<file path="src/rtl/vid_sched_pkg.sv">
// rtl/vid_sched_pkg.sv - shared types and helpers for the line buffer scheduler
package vid_sched_pkg;

    typedef enum logic [1:0] {
        EMPTY   = 2'd0,
        WRITING = 2'd1,
        FULL    = 2'd2,
        READING = 2'd3
    } buf_state_t;

    typedef logic [0:0] wr_fsm_t;
    typedef logic [0:0] rd_fsm_t;

    localparam wr_fsm_t W_IDLE   = 1'b0;
    localparam wr_fsm_t W_ACTIVE = 1'b1;
    localparam rd_fsm_t R_IDLE   = 1'b0;
    localparam rd_fsm_t R_ACTIVE = 1'b1;

    // Advance a ring index by step, wrapping at num_bufs.
    function automatic int ring_inc(input int idx, input int step, input int num_bufs);
        return (idx + step) % num_bufs;
    endfunction

endpackage

</file>
<file path="src/rtl/line_buf_scheduler_if.sv">
// rtl/line_buf_scheduler_if.sv - writer/reader handshake bundle for the line buffer scheduler
interface line_buf_scheduler_if #(
    parameter int NUM_BUFS = 2
);
    localparam int BUF_W = $clog2(NUM_BUFS);
    localparam int OCC_W = $clog2(NUM_BUFS + 1);

    logic             flush;
    logic             wr_req;
    logic             wr_gnt;
    logic [BUF_W-1:0] wr_sel;
    logic             wr_beat;
    logic             rd_req;
    logic             rd_pair;
    logic             rd_keep;
    logic             rd_gnt;
    logic [BUF_W-1:0] rd_sel_a;
    logic [BUF_W-1:0] rd_sel_b;
    logic             rd_beat;
    logic [OCC_W-1:0] occupancy;
    logic             field_done;
    logic             err_beat;

    modport master (
        output flush, wr_req, wr_beat, rd_req, rd_pair, rd_keep, rd_beat,
        input  wr_gnt, wr_sel, rd_gnt, rd_sel_a, rd_sel_b, occupancy, field_done, err_beat
    );

    modport slave (
        input  flush, wr_req, wr_beat, rd_req, rd_pair, rd_keep, rd_beat,
        output wr_gnt, wr_sel, rd_gnt, rd_sel_a, rd_sel_b, occupancy, field_done, err_beat
    );
endinterface

</file>
<file path="src/rtl/line_beat_counter.sv">
// rtl/line_beat_counter.sv - per-line pixel beat counter with last-beat flag
module line_beat_counter #(
    parameter int WIDTH = 640,
    localparam int CNT_W = (WIDTH > 1) ? $clog2(WIDTH) : 1
) (
    input  logic             clock,
    input  logic             reset,
    input  logic             clear_i,
    input  logic             beat_i,
    output logic             last_o,
    output logic [CNT_W-1:0] count_o
);
    logic [CNT_W-1:0] cnt_q, cnt_d;

    assign last_o  = (cnt_q == CNT_W'(WIDTH - 1));
    assign count_o = cnt_q;

    // Count beats, wrapping to zero on the last beat of a line.
    always_comb begin
        cnt_d = cnt_q;
        if (clear_i)
            cnt_d = '0;
        else if (beat_i)
            cnt_d = last_o ? '0 : cnt_q + CNT_W'(1);
    end

    // Counter register.
    always_ff @(posedge clock or negedge reset) begin
        if (!reset)
            cnt_q <= '0;
        else
            cnt_q <= cnt_d;
    end
endmodule

</file>
<file path="src/rtl/line_buf_scheduler.sv">
// rtl/line_buf_scheduler.sv - ring-ordered line buffer grants for writer and reader
module line_buf_scheduler
    import vid_sched_pkg::*;
#(
    parameter int NUM_BUFS        = 2,
    parameter int WIDTH           = 640,
    parameter int LINES_PER_FIELD = 240
) (
    input  logic                  clock,
    input  logic                  reset,
    line_buf_scheduler_if.slave   bus
);
    localparam int BUF_W  = $clog2(NUM_BUFS);
    localparam int OCC_W  = $clog2(NUM_BUFS + 1);
    localparam int CNT_W  = (WIDTH > 1) ? $clog2(WIDTH) : 1;
    localparam int LCNT_W = (LINES_PER_FIELD > 1) ? $clog2(LINES_PER_FIELD) : 1;

    buf_state_t       bst_q [NUM_BUFS];
    buf_state_t       bst_d [NUM_BUFS];
    wr_fsm_t          wstate_q, wstate_d;
    rd_fsm_t          rstate_q, rstate_d;
    logic [BUF_W-1:0] wp_q, wp_d, rp_q, rp_d, rp_nx;
    logic             wr_gnt_q, wr_gnt_d, rd_gnt_q, rd_gnt_d;
    logic [BUF_W-1:0] wr_sel_q, wr_sel_d, rd_sel_a_q, rd_sel_a_d, rd_sel_b_q, rd_sel_b_d;
    logic             pair_q, pair_d, keep_q, keep_d;
    logic [OCC_W-1:0] occ_q, occ_d;
    logic [LCNT_W-1:0] lcnt_q, lcnt_d;
    logic             field_done_q, field_done_d, err_q, err_d;
    logic             w_beat, r_beat, w_last, r_last, w_done, r_done;
    logic [CNT_W-1:0] wcnt_unused, rcnt_unused;

    // Beats only count while the matching side holds a grant; flush discards them.
    assign w_beat = bus.wr_beat && (wstate_q == W_ACTIVE) && !bus.flush;
    assign r_beat = bus.rd_beat && (rstate_q == R_ACTIVE) && !bus.flush;
    assign w_done = w_beat && w_last;
    assign r_done = r_beat && r_last;
    assign rp_nx  = BUF_W'(ring_inc(int'(rp_q), 1, NUM_BUFS));

    line_beat_counter #(.WIDTH(WIDTH)) u_wcnt (
        .clock(clock), .reset(reset), .clear_i(bus.flush), .beat_i(w_beat),
        .last_o(w_last), .count_o(wcnt_unused)
    );

    line_beat_counter #(.WIDTH(WIDTH)) u_rcnt (
        .clock(clock), .reset(reset), .clear_i(bus.flush), .beat_i(r_beat),
        .last_o(r_last), .count_o(rcnt_unused)
    );

    // Next-state for both FSMs; they always touch disjoint buffers, flush overrides all.
    always_comb begin
        bst_d        = bst_q;
        wstate_d     = wstate_q;
        rstate_d     = rstate_q;
        wp_d         = wp_q;
        rp_d         = rp_q;
        wr_gnt_d     = wr_gnt_q;
        rd_gnt_d     = rd_gnt_q;
        wr_sel_d     = wr_sel_q;
        rd_sel_a_d   = rd_sel_a_q;
        rd_sel_b_d   = rd_sel_b_q;
        pair_d       = pair_q;
        keep_d       = keep_q;
        lcnt_d       = lcnt_q;
        field_done_d = 1'b0;
        err_d        = !bus.flush && ((bus.wr_beat && wstate_q == W_IDLE) ||
                                      (bus.rd_beat && rstate_q == R_IDLE));

        if (wstate_q == W_IDLE) begin
            if (bus.wr_req && bst_q[wp_q] == EMPTY) begin
                wstate_d    = W_ACTIVE;
                wr_gnt_d    = 1'b1;
                wr_sel_d    = wp_q;
                bst_d[wp_q] = WRITING;
            end
        end else if (w_done) begin
            bst_d[wr_sel_q] = FULL;
            wp_d            = BUF_W'(ring_inc(int'(wp_q), 1, NUM_BUFS));
            wr_gnt_d        = 1'b0;
            wstate_d        = W_IDLE;
            if (lcnt_q == LCNT_W'(LINES_PER_FIELD - 1)) begin
                lcnt_d       = '0;
                field_done_d = 1'b1;
            end else begin
                lcnt_d = lcnt_q + LCNT_W'(1);
            end
        end

        if (rstate_q == R_IDLE) begin
            if (bus.rd_req && bst_q[rp_q] == FULL && (!bus.rd_pair || bst_q[rp_nx] == FULL)) begin
                rstate_d    = R_ACTIVE;
                rd_gnt_d    = 1'b1;
                rd_sel_a_d  = rp_q;
                rd_sel_b_d  = rp_nx;
                pair_d      = bus.rd_pair;
                keep_d      = bus.rd_keep;
                bst_d[rp_q] = READING;
                if (bus.rd_pair)
                    bst_d[rp_nx] = READING;
            end
        end else if (r_done) begin
            rstate_d = R_IDLE;
            rd_gnt_d = 1'b0;
            if (pair_q) begin
                bst_d[rd_sel_a_q] = EMPTY;
                if (keep_q) begin
                    bst_d[rd_sel_b_q] = FULL;
                    rp_d              = rd_sel_b_q;
                end else begin
                    bst_d[rd_sel_b_q] = EMPTY;
                    rp_d              = BUF_W'(ring_inc(int'(rd_sel_a_q), 2, NUM_BUFS));
                end
            end else if (keep_q) begin
                bst_d[rd_sel_a_q] = FULL;
            end else begin
                bst_d[rd_sel_a_q] = EMPTY;
                rp_d              = rd_sel_b_q;
            end
        end

        if (bus.flush) begin
            for (int i = 0; i < NUM_BUFS; i++)
                bst_d[i] = EMPTY;
            wstate_d = W_IDLE;
            rstate_d = R_IDLE;
            wp_d = '0; rp_d = '0;
            wr_gnt_d = 1'b0; rd_gnt_d = 1'b0;
            wr_sel_d = '0; rd_sel_a_d = '0; rd_sel_b_d = '0;
            pair_d = 1'b0; keep_d = 1'b0;
            lcnt_d = '0;
            field_done_d = 1'b0;
        end

        occ_d = '0;
        for (int i = 0; i < NUM_BUFS; i++)
            if (bst_d[i] == FULL)
                occ_d = occ_d + OCC_W'(1);
    end

    // State registers.
    always_ff @(posedge clock or negedge reset) begin
        if (!reset) begin
            for (int i = 0; i < NUM_BUFS; i++)
                bst_q[i] <= EMPTY;
            wstate_q <= W_IDLE;      rstate_q <= R_IDLE;
            wp_q <= '0;              rp_q <= '0;
            wr_gnt_q <= 1'b0;        rd_gnt_q <= 1'b0;
            wr_sel_q <= '0;          rd_sel_a_q <= '0;       rd_sel_b_q <= '0;
            pair_q <= 1'b0;          keep_q <= 1'b0;
            occ_q <= '0;             lcnt_q <= '0;
            field_done_q <= 1'b0;    err_q <= 1'b0;
        end else begin
            bst_q <= bst_d;
            wstate_q <= wstate_d;    rstate_q <= rstate_d;
            wp_q <= wp_d;            rp_q <= rp_d;
            wr_gnt_q <= wr_gnt_d;    rd_gnt_q <= rd_gnt_d;
            wr_sel_q <= wr_sel_d;    rd_sel_a_q <= rd_sel_a_d; rd_sel_b_q <= rd_sel_b_d;
            pair_q <= pair_d;        keep_q <= keep_d;
            occ_q <= occ_d;          lcnt_q <= lcnt_d;
            field_done_q <= field_done_d; err_q <= err_d;
        end
    end

    assign bus.wr_gnt     = wr_gnt_q;
    assign bus.wr_sel     = wr_sel_q;
    assign bus.rd_gnt     = rd_gnt_q;
    assign bus.rd_sel_a   = rd_sel_a_q;
    assign bus.rd_sel_b   = rd_sel_b_q;
    assign bus.occupancy  = occ_q;
    assign bus.field_done = field_done_q;
    assign bus.err_beat   = err_q;
endmodule

</file>
<file path="src/flat_wrapper.sv">
// flat-port wrapper written by rule: the top's interface ports become plain ports
module line_buf_scheduler_flat import vid_sched_pkg::*;
#(
    parameter int NUM_BUFS        = 2,
    parameter int WIDTH           = 640,
    parameter int LINES_PER_FIELD = 240
)
  (clock, reset, bus_flush, bus_wr_req, bus_wr_beat, bus_rd_req, bus_rd_pair, bus_rd_keep, bus_rd_beat, bus_wr_gnt, bus_wr_sel, bus_rd_gnt, bus_rd_sel_a, bus_rd_sel_b, bus_occupancy, bus_field_done, bus_err_beat);
  line_buf_scheduler_if #(.NUM_BUFS(NUM_BUFS)) bus_i ();
  input  logic clock;
  input  logic reset;
  input wire logic [$bits(bus_i.flush)-1:0] bus_flush;
  input wire logic [$bits(bus_i.wr_req)-1:0] bus_wr_req;
  input wire logic [$bits(bus_i.wr_beat)-1:0] bus_wr_beat;
  input wire logic [$bits(bus_i.rd_req)-1:0] bus_rd_req;
  input wire logic [$bits(bus_i.rd_pair)-1:0] bus_rd_pair;
  input wire logic [$bits(bus_i.rd_keep)-1:0] bus_rd_keep;
  input wire logic [$bits(bus_i.rd_beat)-1:0] bus_rd_beat;
  output wire logic [$bits(bus_i.wr_gnt)-1:0] bus_wr_gnt;
  output wire logic [$bits(bus_i.wr_sel)-1:0] bus_wr_sel;
  output wire logic [$bits(bus_i.rd_gnt)-1:0] bus_rd_gnt;
  output wire logic [$bits(bus_i.rd_sel_a)-1:0] bus_rd_sel_a;
  output wire logic [$bits(bus_i.rd_sel_b)-1:0] bus_rd_sel_b;
  output wire logic [$bits(bus_i.occupancy)-1:0] bus_occupancy;
  output wire logic [$bits(bus_i.field_done)-1:0] bus_field_done;
  output wire logic [$bits(bus_i.err_beat)-1:0] bus_err_beat;
  assign bus_i.flush = bus_flush;
  assign bus_i.wr_req = bus_wr_req;
  assign bus_i.wr_beat = bus_wr_beat;
  assign bus_i.rd_req = bus_rd_req;
  assign bus_i.rd_pair = bus_rd_pair;
  assign bus_i.rd_keep = bus_rd_keep;
  assign bus_i.rd_beat = bus_rd_beat;
  assign bus_wr_gnt = bus_i.wr_gnt;
  assign bus_wr_sel = bus_i.wr_sel;
  assign bus_rd_gnt = bus_i.rd_gnt;
  assign bus_rd_sel_a = bus_i.rd_sel_a;
  assign bus_rd_sel_b = bus_i.rd_sel_b;
  assign bus_occupancy = bus_i.occupancy;
  assign bus_field_done = bus_i.field_done;
  assign bus_err_beat = bus_i.err_beat;
  line_buf_scheduler #(.NUM_BUFS(NUM_BUFS), .WIDTH(WIDTH), .LINES_PER_FIELD(LINES_PER_FIELD)) u_core (.clock(clock), .reset(reset), .bus(bus_i));
endmodule
</file>
<file path="config.mk">
export PLATFORM = asap7
export DESIGN_NAME = line_buf_scheduler_flat
export DESIGN_NICKNAME = d
export VERILOG_FILES = /design/src/rtl/vid_sched_pkg.sv /design/src/rtl/line_buf_scheduler_if.sv /design/src/rtl/line_beat_counter.sv /design/src/rtl/line_buf_scheduler.sv /design/src/flat_wrapper.sv
export SDC_FILE = /design/constraint.sdc
export NUM_CORES = 1
export LEC_CHECK = 0
export ABC_AREA = 1
export BUFFER_PORTS_ARGS = -buffer_cell BUFx2_ASAP7_75t_R
export CORE_MARGIN = 1
export CORE_UTILIZATION = 56
export CORNER = WC
export DETAILED_ROUTE_END_ITERATION = 8
export PLACE_DENSITY = 0.76
export SKIP_CTS_REPAIR_TIMING = 1
export SLEW_MARGIN = 30
export SYNTH_ARGS = -nofsm -noshare
export SYNTH_HDL_FRONTEND = slang
export SYNTH_SLANG_ARGS = --single-unit
</file>
<file path="constraint.sdc">
# times in ps, capacitances in fF
create_clock -name clock -period 870 [get_ports clock]
set_clock_uncertainty 15 [all_clocks]
set_input_delay 174 -clock clock [delete_from_list [all_inputs] [get_ports clock]]
set_output_delay 174 -clock clock [all_outputs]
set_load 3 [all_outputs]
</file>
==> impl_results.md, run 1 <==
* Outcome: finished clean
* Fill count at 410
* Max rail drop VDD at 556 uV
* Slew headroom at 40.9%
* Final Cell Area at 47.2 um2
* Number of H-tree levels at 2
* Initial Utilization at 56.9%
* Clk sinks at 47
* Maximum number of pins on one net before global-route repair at 30
* Synth Register Bits at 47
* Top-level I/O count at 18
* ANT nets after route at 0
* Antenna diode count at 0
* Fmax at 1870 MHz
* Setup_tns at 0 ps
* Slowest Stage Delay on Critical Path at 73 ps
* Post-synth top area share at 41.7%
* Synthesis Warnings at 1
* Final setup viols at 0
* Clk root buf: BUFx2
* PwrDens at 1380 nW/um2
* CP Buf/Inv Count at 3
* WL per Instance at 1.49 um
* Total die area at 115 um2
* Worst setup startpoint: bus_flush
* Worst Path Max Fanout at 24
* Area grow syn2layout at 10.5%
* Worst hold start: u_core.bus.rd_gnt$_DFFE_PN0P_
* Sequential area share after synthesis at 41.7%
* Die Ht at 10.7 um
* Clock latency on the worst-skew pair at 84 ps
* Synth area leaders: DFFASRHQNx1 42%, NAND2x1 6.5%, INVx1 6.4%, AND3x1 4.7%, AO21x1 4.3%
* Final count of hold timing violations at 0
* Synth async-reset ratio at 100%
* Top cell by count, worst path: NAND2x1
* Die width at 10.7 um
* Via/cell ratio at 6.24
* DPL Wire Length at 515 um
* Total iterations of the first detailed-routing run at 2
* Remaining DRCs at 0
* Max-cap violations at 0
* # rows at 32
* Remaining global-route overflow at 0
* GRT Total Usage at 7.53%
* Final nets at 389
* Drt initial violations at 43
* # port buffers at 17
* Largest delay share family, worst path: simple AND/OR/NAND/NOR gates
* Vias in the first global route at 2644
* Worst r2r src: u_core.u_wcnt.count_o[9]$_DFFE_PN0P_
* First-pass GRT wire length at 1.13 mm
* Top_reg_cell synth: DFFASRHQNx1
* Clock Tree Buf Depth at 2
* Static leakage at 0.455 uW
* Fin crit share at 61.6%
* Worst path cell trace: BUFx2 > INVx5 > AND3x4 > NAND3x2 > NAND2x1 > INVx2 > OR3x1 > NAND2x1 > AND3x1
* Fraction of layout cells with a size suffix above 1 at 18.1%
* Synthesized area at 42.8 um2
* Syn avg cell area at 0.131 um2
* Hold Crit Class: reg2reg
* CP max-delay cell: AND3x4
* Clock Pin Slew Worst Setup and Hold Paths at 60 ps
* Routed WL at 663 um
* Largest area contributor in the netlist: DFFASRHQNx1
* Worst slew pin tran at 189 ps
* Critical Path Sink Type: flop
* Critical Path RT at 912 ps
* Count of pins over their slew limit at 0
* RSZ-0062 raised after global routing: false
* Worst EP arrival at 579 ps
* Worst setup SP type: input port
* Setup CP Type: in2reg
* Period minus WS final at 536 ps
* DR vias at 2776
* Mapped Cells at 327
* Routability cong. at 0.558
* Placed cell areas at 46.5 um2
* Synth cell types at 34
* Core Footprint at 75.1 um2
* CTS tree: done
* CTS buffer count at 5
[cells by family (layout without fill, tap and decap cells)]
family	after synthesis	count (layout)	share of synthesized area (%)
xor+xnor	4	4	1.50
compound gates	74	74	19.1
flops	47	47	41.7
other cells	1	47	0.102
simple gates	113	113	26.6
buf+inv	88	96	11.1
[where the power goes]
part	leakage (uW)	switching [uW]	internal, uW
Combinational	0.357	6.26	2.40
Sequential	0.0859	0.653	28.5
Clock	0.0123	15.2	11.5
[registers in the layout, indices dropped and copies added (netlist names)]
name and cells:
u_core.rp_q 1, u_core.lcnt_q 8, u_core.wp_q 1, u_core.u_wcnt.count_o 10
u_core.bus.rd_sel_b 1, u_core.wstate_q 1, u_core.keep_q 1, u_core.pair_q 1
u_core.bus.occupancy 2, u_core.bus.field_done 1, u_core.bst_q 4, u_core.bus.rd_gnt 1
u_core.u_rcnt.count_o 10, u_core.bus.rd_sel_a 1, u_core.bus.wr_gnt 1, u_core.bus.wr_sel 1
u_core.rstate_q 1, u_core.bus.err_beat 1
[synth_stat cells, types with 3 or more instances]
master	n
NAND3x1	3
OR3x1	9
NAND2x1	32
XOR2x2	4
AND3x1	23
AOI21x1	13
OAI21x1	15
AO32x1	10
INVx2	5
NOR2x1	20
AO21x1	21
DFFASRHQNx1	47
AND2x2	11
BUFx2	17
INVx1	63
OA21x2	8
NOR2x2	3
[through the flow]
| stage | std cells | setup slack, ps | util (%) | hold WS, ps | total power, uW |
|---|---|---|---|---|---|
| after floorplan | 373 | 362 | - | 64.7 | 37.4 |
| after CTS | 445 | 344 | 62.9 | 67.5 | 65.5 |
| after global placement | 437 | 254 | 61.8 | 68.5 | 39.2 |
| after detailed placement | 437 | 250 | 61.8 | 68.7 | 39.2 |
| after global routing | 445 | 322 | 62.9 | 70.8 | 67.3 |
| final | 445 | 334 | 62.9 | 67.5 | 65.1 |
[final cells by class]
class | instances | area, um2 | area share (%)
clock buffer | 8 | 0.787 | 1.67
inverter | 70 | 3.24 | 6.85
multi-input combinational | 191 | 20.2 | 42.7
sequential | 47 | 17.8 | 37.7
timing repair buffer | 18 | 1.31 | 2.78
tap | 64 | 1.87 | 3.95
tie | 47 | 2.06 | 4.35
[placed cells by master, fill, tap and decap left out, drive strengths merged, types with 2 or more instances in the layout]
master      n
AO21       21
NAND2      34
OA211       2
OAI21      15
AOI211      2
AO32       10
DFFASRHQN  47
AOI21      13
OR3         9
TIEHI      47
BUF        26
XOR2        4
AND3       25
AND2       12
AND4        2
NOR3        3
OA21        8
NAND3       5
NOR2       23
INV        70
[worst register-to-register path: cells and delay by family, from the launching register on]
kind	cells	stage delay, ps
flip-flops	1	129
AND/OR/NAND/NOR	7	248
buffers and inverters	2	67
[routing by layer]
layer | wire length (um) | vias to the layer above | part of all wire (%) | global-route usage (%)
M1 | - | 1095 | - | -
M3 | 355 | 126 | 54 | 16.5
M5 | 13 | 0 | 2.0 | 1.83
M7 | 0 | - | 0 | 0
M2 | 251 | 1542 | 38 | 16.2
M6 | 0 | 0 | 0 | 0
M4 | 43 | 13 | 6.5 | 2.01
[final timing paths]
check / end / slack, ps / cells after the start
worst max-delay path: u_core.lcnt_q[5]$_DFFE_PN0P_ / 334 / 9
worst min-delay path: u_core.bus.rd_gnt$_DFFE_PN0P_ / 68 / 1
worst max register to register: u_core.lcnt_q[5]$_DFFE_PN0P_ / 387 / 9
worst min register to register: u_core.bus.rd_gnt$_DFFE_PN0P_ / 68 / 1
max in group asynchronous: u_core.bus.occupancy[0]$_DFF_PN0_ / 590 / 2
min in group asynchronous: u_core.u_rcnt.count_o[2]$_DFFE_PN0P_ / 79 / 1
Power figures use the tool's default switching activity.
==> inputs of run 2 (changes only) <==
==> constraint.sdc (replaced) <==
# times in ps, capacitances in fF
create_clock -name clock -period 510 [get_ports clock]
set_clock_uncertainty 15 [all_clocks]
set_input_delay 102 -clock clock [delete_from_list [all_inputs] [get_ports clock]]
set_output_delay 102 -clock clock [all_outputs]
set_load 3 [all_outputs]
==> impl_results.md, run 2 (synthesis results as in run 1) <==
* Remaining global-route overflow at 0
* ANT nets after route at 0
* Number of H-tree levels at 2
* Count of pins over their slew limit at 0
* Clock Tree Buf Depth at 2
* Non-Filler Instances at 451
* Clk sinks at 47
* Hold Crit Class: in2async
* Final count of hold timing violations at 0
* Clk root buf: BUFx2
* Worst path cell trace: NOR2x1 > AND2x2 > INVx2 > NOR3x2 > AOI21x1 > NOR2x1 > INVx2 > OAI21x1 > AND3x2
* Area grow syn2layout at 11.5%
* Worst setup SP type: flop
* Maximum number of pins on one net before global-route repair at 34
* Antenna diode count at 0
* DR WL M3 at 354 um
* CTS buffer count at 5
* Outcome: finished clean
* Total die area at 115 um2
* Setup_tns at 0 ps
* Initial Utilization at 56.9%
* Worst EP arrival at 516 ps
* Commonest cells after routing, fill and taps aside: 63 x INVx1, 47 x DFFASRHQNx1, 47 x TIEHIx1
* PnR worst setup slack at 35.3 ps
* Routed WL at 661 um
* Post-Place Worst Slack at 26.2 ps
* Vias in the first global route at 2610
* Commonest non-fill, non-tap cell in the layout: INVx1
* Max rail drop VDD at 843 uV
* Static leakage at 0.463 uW
* Core Footprint at 75.1 um2
* Slew headroom at 54.7%
* Slowest Stage Delay on Critical Path at 122 ps
* PwrDens at 2320 nW/um2
* Die width at 10.7 um
* Fmax at 2110 MHz
* Clock latency on the worst-skew pair at 83 ps
* Final nets at 395
* First-pass GRT wire length at 1.15 mm
* Fraction of layout cells with a size suffix above 1 at 19.4%
* Post-Place Cells at 442
* Critical Path Sink Type: flop
* Final setup viols at 0
* Fin crit share at 93.1%
* Total iterations of the first detailed-routing run at 4
* Top-level I/O count at 18
* Via/cell ratio at 6.09
* RSZ-0062 raised after global routing: false
* Max-cap violations at 0
* CP max-delay cell: DFFASRHQNx1
* CTS tree: done
* Clock Pin Slew Worst Setup and Hold Paths at 64 ps
* Worst Path Max Fanout at 5
* Routability cong. at 0.567
* DPL Wire Length at 527 um
* GRT Total Usage at 7.68%
* Drt initial violations at 40
* # rows at 32
* M4 WL at 43 um
* Die Ht at 10.7 um
* # port buffers at 17
* Critical Path RT at 551 ps
* Period minus WS final at 475 ps
* Setup CP Type: reg2reg
* Wl on M2 at 251 um
* DR vias at 2746
* Worst slew pin tran at 145 ps
* Remaining DRCs at 0
* WL per Instance at 1.47 um
-- run 2: cell types whose count changed in the layout (fill, tap and decap cells not counted) --
cell,before,now
BUFx2,24,29
BUFx3,0,1
-- run 2: power breakdown --
group / leakage (uW) / internal [uW] / switching, uW / total, uW
Combinational: 0.365 / 4.43 / 10.8 / 15.6
Clock: 0.0123 / 19.7 / 25.5 / 45.1
Sequential: 0.0859 / 48.6 / 1.13 / 49.9
-- run 2: metrics by stage --
stage	util (%)	instance area, um2	hold WS (ps)	power, uW
final	63.5	47.7	20.7	111
after CTS	63.4	47.6	-2.36	111
after floorplan	-	44.8	58.8	63.5
after detailed placement	62.3	46.8	71.2	67.1
after global routing	63.5	47.7	18.4	115
after global placement	62.3	46.8	70.0	67.0
-- run 2: final timing paths --
path	from	to	slack (ps)	cells after the start
setup / recovery	u_core.u_wcnt.count_o[0]$_DFFE_PN0P_	u_core.bus.occupancy[1]$_DFF_PN0_	35	9
hold / removal	reset	u_core.u_rcnt.count_o[6]$_DFFE_PN0P_	21	2
setup reg to reg	u_core.u_wcnt.count_o[0]$_DFFE_PN0P_	u_core.bus.occupancy[1]$_DFF_PN0_	35	9
hold reg to reg	u_core.bus.rd_gnt$_DFFE_PN0P_	u_core.bus.rd_gnt$_DFFE_PN0P_	70	1
max in group asynchronous	reset	u_core.bus.occupancy[0]$_DFF_PN0_	315	3
min in group clock	bus_rd_keep	u_core.keep_q$_DFFE_PN0P_	27	2
-- run 2: cell type report --
class | count | area, um2
multi-input cells | 191 | 20.2
tie cells | 47 | 2.06
repair buffers | 24 | 1.76
inverters | 70 | 3.24
well taps | 64 | 1.87
flip-flops and latches | 47 | 17.8
clock buffers | 8 | 0.787
fillers | 443 | 27.4
-- run 2: worst max-delay path: cells and delay by family (launching register included) --
family                 cells  cell delay (ps)
and+or+nand+nor            5              216
DFF                        1              122
AOI/OAI and AO/OA          2               52
buffers and inverters      2               42
-- run 2: per-layer routing --
| layer | global-route usage (%) | vias up | share of wire (%) |
|---|---|---|---|
| M5 | 1.60 | 0 | 1.7 |
| M1 | - | 1107 | - |
| M6 | 0 | 0 | 0 |
| M3 | 16.7 | 106 | 54 |
| M4 | 1.90 | 14 | 6.5 |
| M2 | 17.1 | 1519 | 38 |
| M7 | 0 | - | 0 |
==> inputs of run 3 (changes only) <==
--- a/config.mk
+++ b/config.mk
@@ -6,12 +6,13 @@
 export NUM_CORES = 1
 export LEC_CHECK = 0
 export ABC_AREA = 1
-export BUFFER_PORTS_ARGS = -buffer_cell BUFx2_ASAP7_75t_R
 export CORE_MARGIN = 1
 export CORE_UTILIZATION = 56
 export CORNER = WC
 export DETAILED_ROUTE_END_ITERATION = 8
-export PLACE_DENSITY = 0.76
+export DONT_BUFFER_PORTS = 1
+export GPL_ROUTABILITY_DRIVEN = 1
+export PLACE_DENSITY = 0.74
 export SKIP_CTS_REPAIR_TIMING = 1
 export SLEW_MARGIN = 30
 export SYNTH_ARGS = -nofsm -noshare
==> impl_results.md, run 3 (synthesis results as in run 1) <==
* Max rail drop VDD at 831 uV
* RSZ-0062 raised after global routing: false
* Worst setup SP type: flop
* Die width at 10.7 um
* Post-Place Worst Slack at 42.0 ps
* # rows at 32
* Slowest Stage Delay on Critical Path at 115 ps
* CTS tree: done
* Fill count at 373
* Routed WL at 665 um
* DR vias at 2721
* Final nets at 380
* ANT nets after route at 0
* Vias in the first global route at 2468
* Outcome: finished clean
* Maximum number of pins on one net before global-route repair at 48
* Total iterations of the first detailed-routing run at 4
* Number of H-tree levels at 2
* Clock Tree Buf Depth at 2
* Worst path cell trace: INVx1 > NAND2x1 > NOR3x1 > NAND3x2 > NAND2x1 > INVx2 > OR3x1 > NAND2x1 > AND3x1
* Commonest cells after routing, fill and taps aside: 63 x INVx1, 47 x DFFASRHQNx1, 47 x TIEHIx1
* Critical Path RT at 556 ps
* Top cell by count, worst path: NAND2x1
* Fraction of layout cells with a size suffix above 1 at 16.1%
* Remaining global-route overflow at 0
* Core Footprint at 75.1 um2
* # port buffers at 0
* Setup_tns at 0 ps
* Slew headroom at 63.6%
* Area grow syn2layout at 8.69%
* Commonest non-fill, non-tap cell in the layout: INVx1
* Top-level I/O count at 18
* Via/cell ratio at 6.24
* Setup CP Type: reg2reg
* First-pass GRT wire length at 1.13 mm
* Remaining DRCs at 0
* Die Ht at 10.7 um
* Worst Path Max Fanout at 6
* Routability cong. at 0.565
* CTS buffer count at 5
* WL per Instance at 1.53 um
* Drt initial violations at 57
* Clock Pin Slew Worst Setup and Hold Paths at 65 ps
* Post-Place Cells at 421
* Clock latency on the worst-skew pair at 84 ps
* DPL Wire Length at 510 um
* Total die area at 115 um2
* Worst EP arrival at 521 ps
* Final count of hold timing violations at 0
* Final setup viols at 0
* PwrDens at 2200 nW/um2
* CP max-delay cell: DFFASRHQNx1
* Period minus WS final at 475 ps
* Static leakage at 0.436 uW
* PnR worst setup slack at 34.6 ps
* GRT Total Usage at 7.58%
* Critical Path Sink Type: flop
* Hold Crit Class: in2reg
* Worst slew pin tran at 116 ps
* Initial Utilization at 56.9%
* Clk sinks at 47
* Max-cap violations at 0
* Non-Filler Instances at 436
* Count of pins over their slew limit at 0
* Antenna diode count at 0
* Fmax at 2100 MHz
* Fin crit share at 93.2%
* Clk root buf: BUFx2
## run 3: cell count changes in the layout (fill, tap and decap cells not counted), sizes merged
| cell | previous run | this run |
|---|---|---|
| BUF | 32 | 15 |
| INV | 70 | 72 |
## run 3: worst paths after layout
kind / to / cells past startpoint / slack (ps) / startpoint
max: u_core.lcnt_q[5]$_DFFE_PN0P_ / 9 / 35 / u_core.u_wcnt.count_o[5]$_DFFE_PN0P_
min: u_core.u_wcnt.count_o[7]$_DFFE_PN0P_ / 2 / 14 / bus_flush
max reg2reg: u_core.lcnt_q[5]$_DFFE_PN0P_ / 9 / 35 / u_core.u_wcnt.count_o[5]$_DFFE_PN0P_
min reg2reg: u_core.bus.rd_gnt$_DFFE_PN0P_ / 1 / 68 / u_core.bus.rd_gnt$_DFFE_PN0P_
max in group asynchronous: u_core.bst_q[3]$_DFF_PN0_ / 2 / 416 / reset
min in group asynchronous: u_core.u_rcnt.count_o[6]$_DFFE_PN0P_ / 2 / 22 / reset
## run 3: through the flow
| step | cell area, um2 | util, % | hold slack (ps) | total power (uW) |
|---|---|---|---|---|
| floorplan | 44.8 | - | 58.8 | 63.5 |
| global placement | 45.3 | 60.3 | 59.8 | 62.9 |
| detailed placement | 45.3 | 60.3 | 59.7 | 63.0 |
| CTS | 45.9 | 61.1 | -46.7 | 101 |
| global route | 46.5 | 61.9 | 7.65 | 107 |
| finish | 46.5 | 61.9 | 14.5 | 102 |
## run 3: layout make-up
cell class                      count  area [um2]  area share, %
Sequential cell                    47        17.8           38.3
Tie cell                           47        2.06           4.42
Multi-Input combinational cell    191        20.2           43.4
Clock inverter                      2       0.146          0.314
Tap cell                           64        1.87           4.02
Clock buffer                        6       0.437          0.941
Inverter                           70        3.24           6.96
Timing Repair Buffer                9       0.758           1.63
## run 3: per-layer routing
layer	track usage, %	up-vias	wire length, um
M5	1.64	0	13
M1	-	1077	-
M4	2.44	14	52
M7	0	-	0
M3	15.3	119	341
M6	0	0	0
M2	17.7	1511	258
## run 3: worst max-delay path: cells and delay by family (launching register included)
family        cells  cell delay [ps]
simple gates      7              250
flops             1              115
buf+inv           2               70
## run 3: power by group
part / internal, uW / switching (uW) / total, uW
logic: 3.79 / 10.1 / 14.3
registers: 48.7 / 1.07 / 49.8
clock network: 10.8 / 27.3 / 38.1
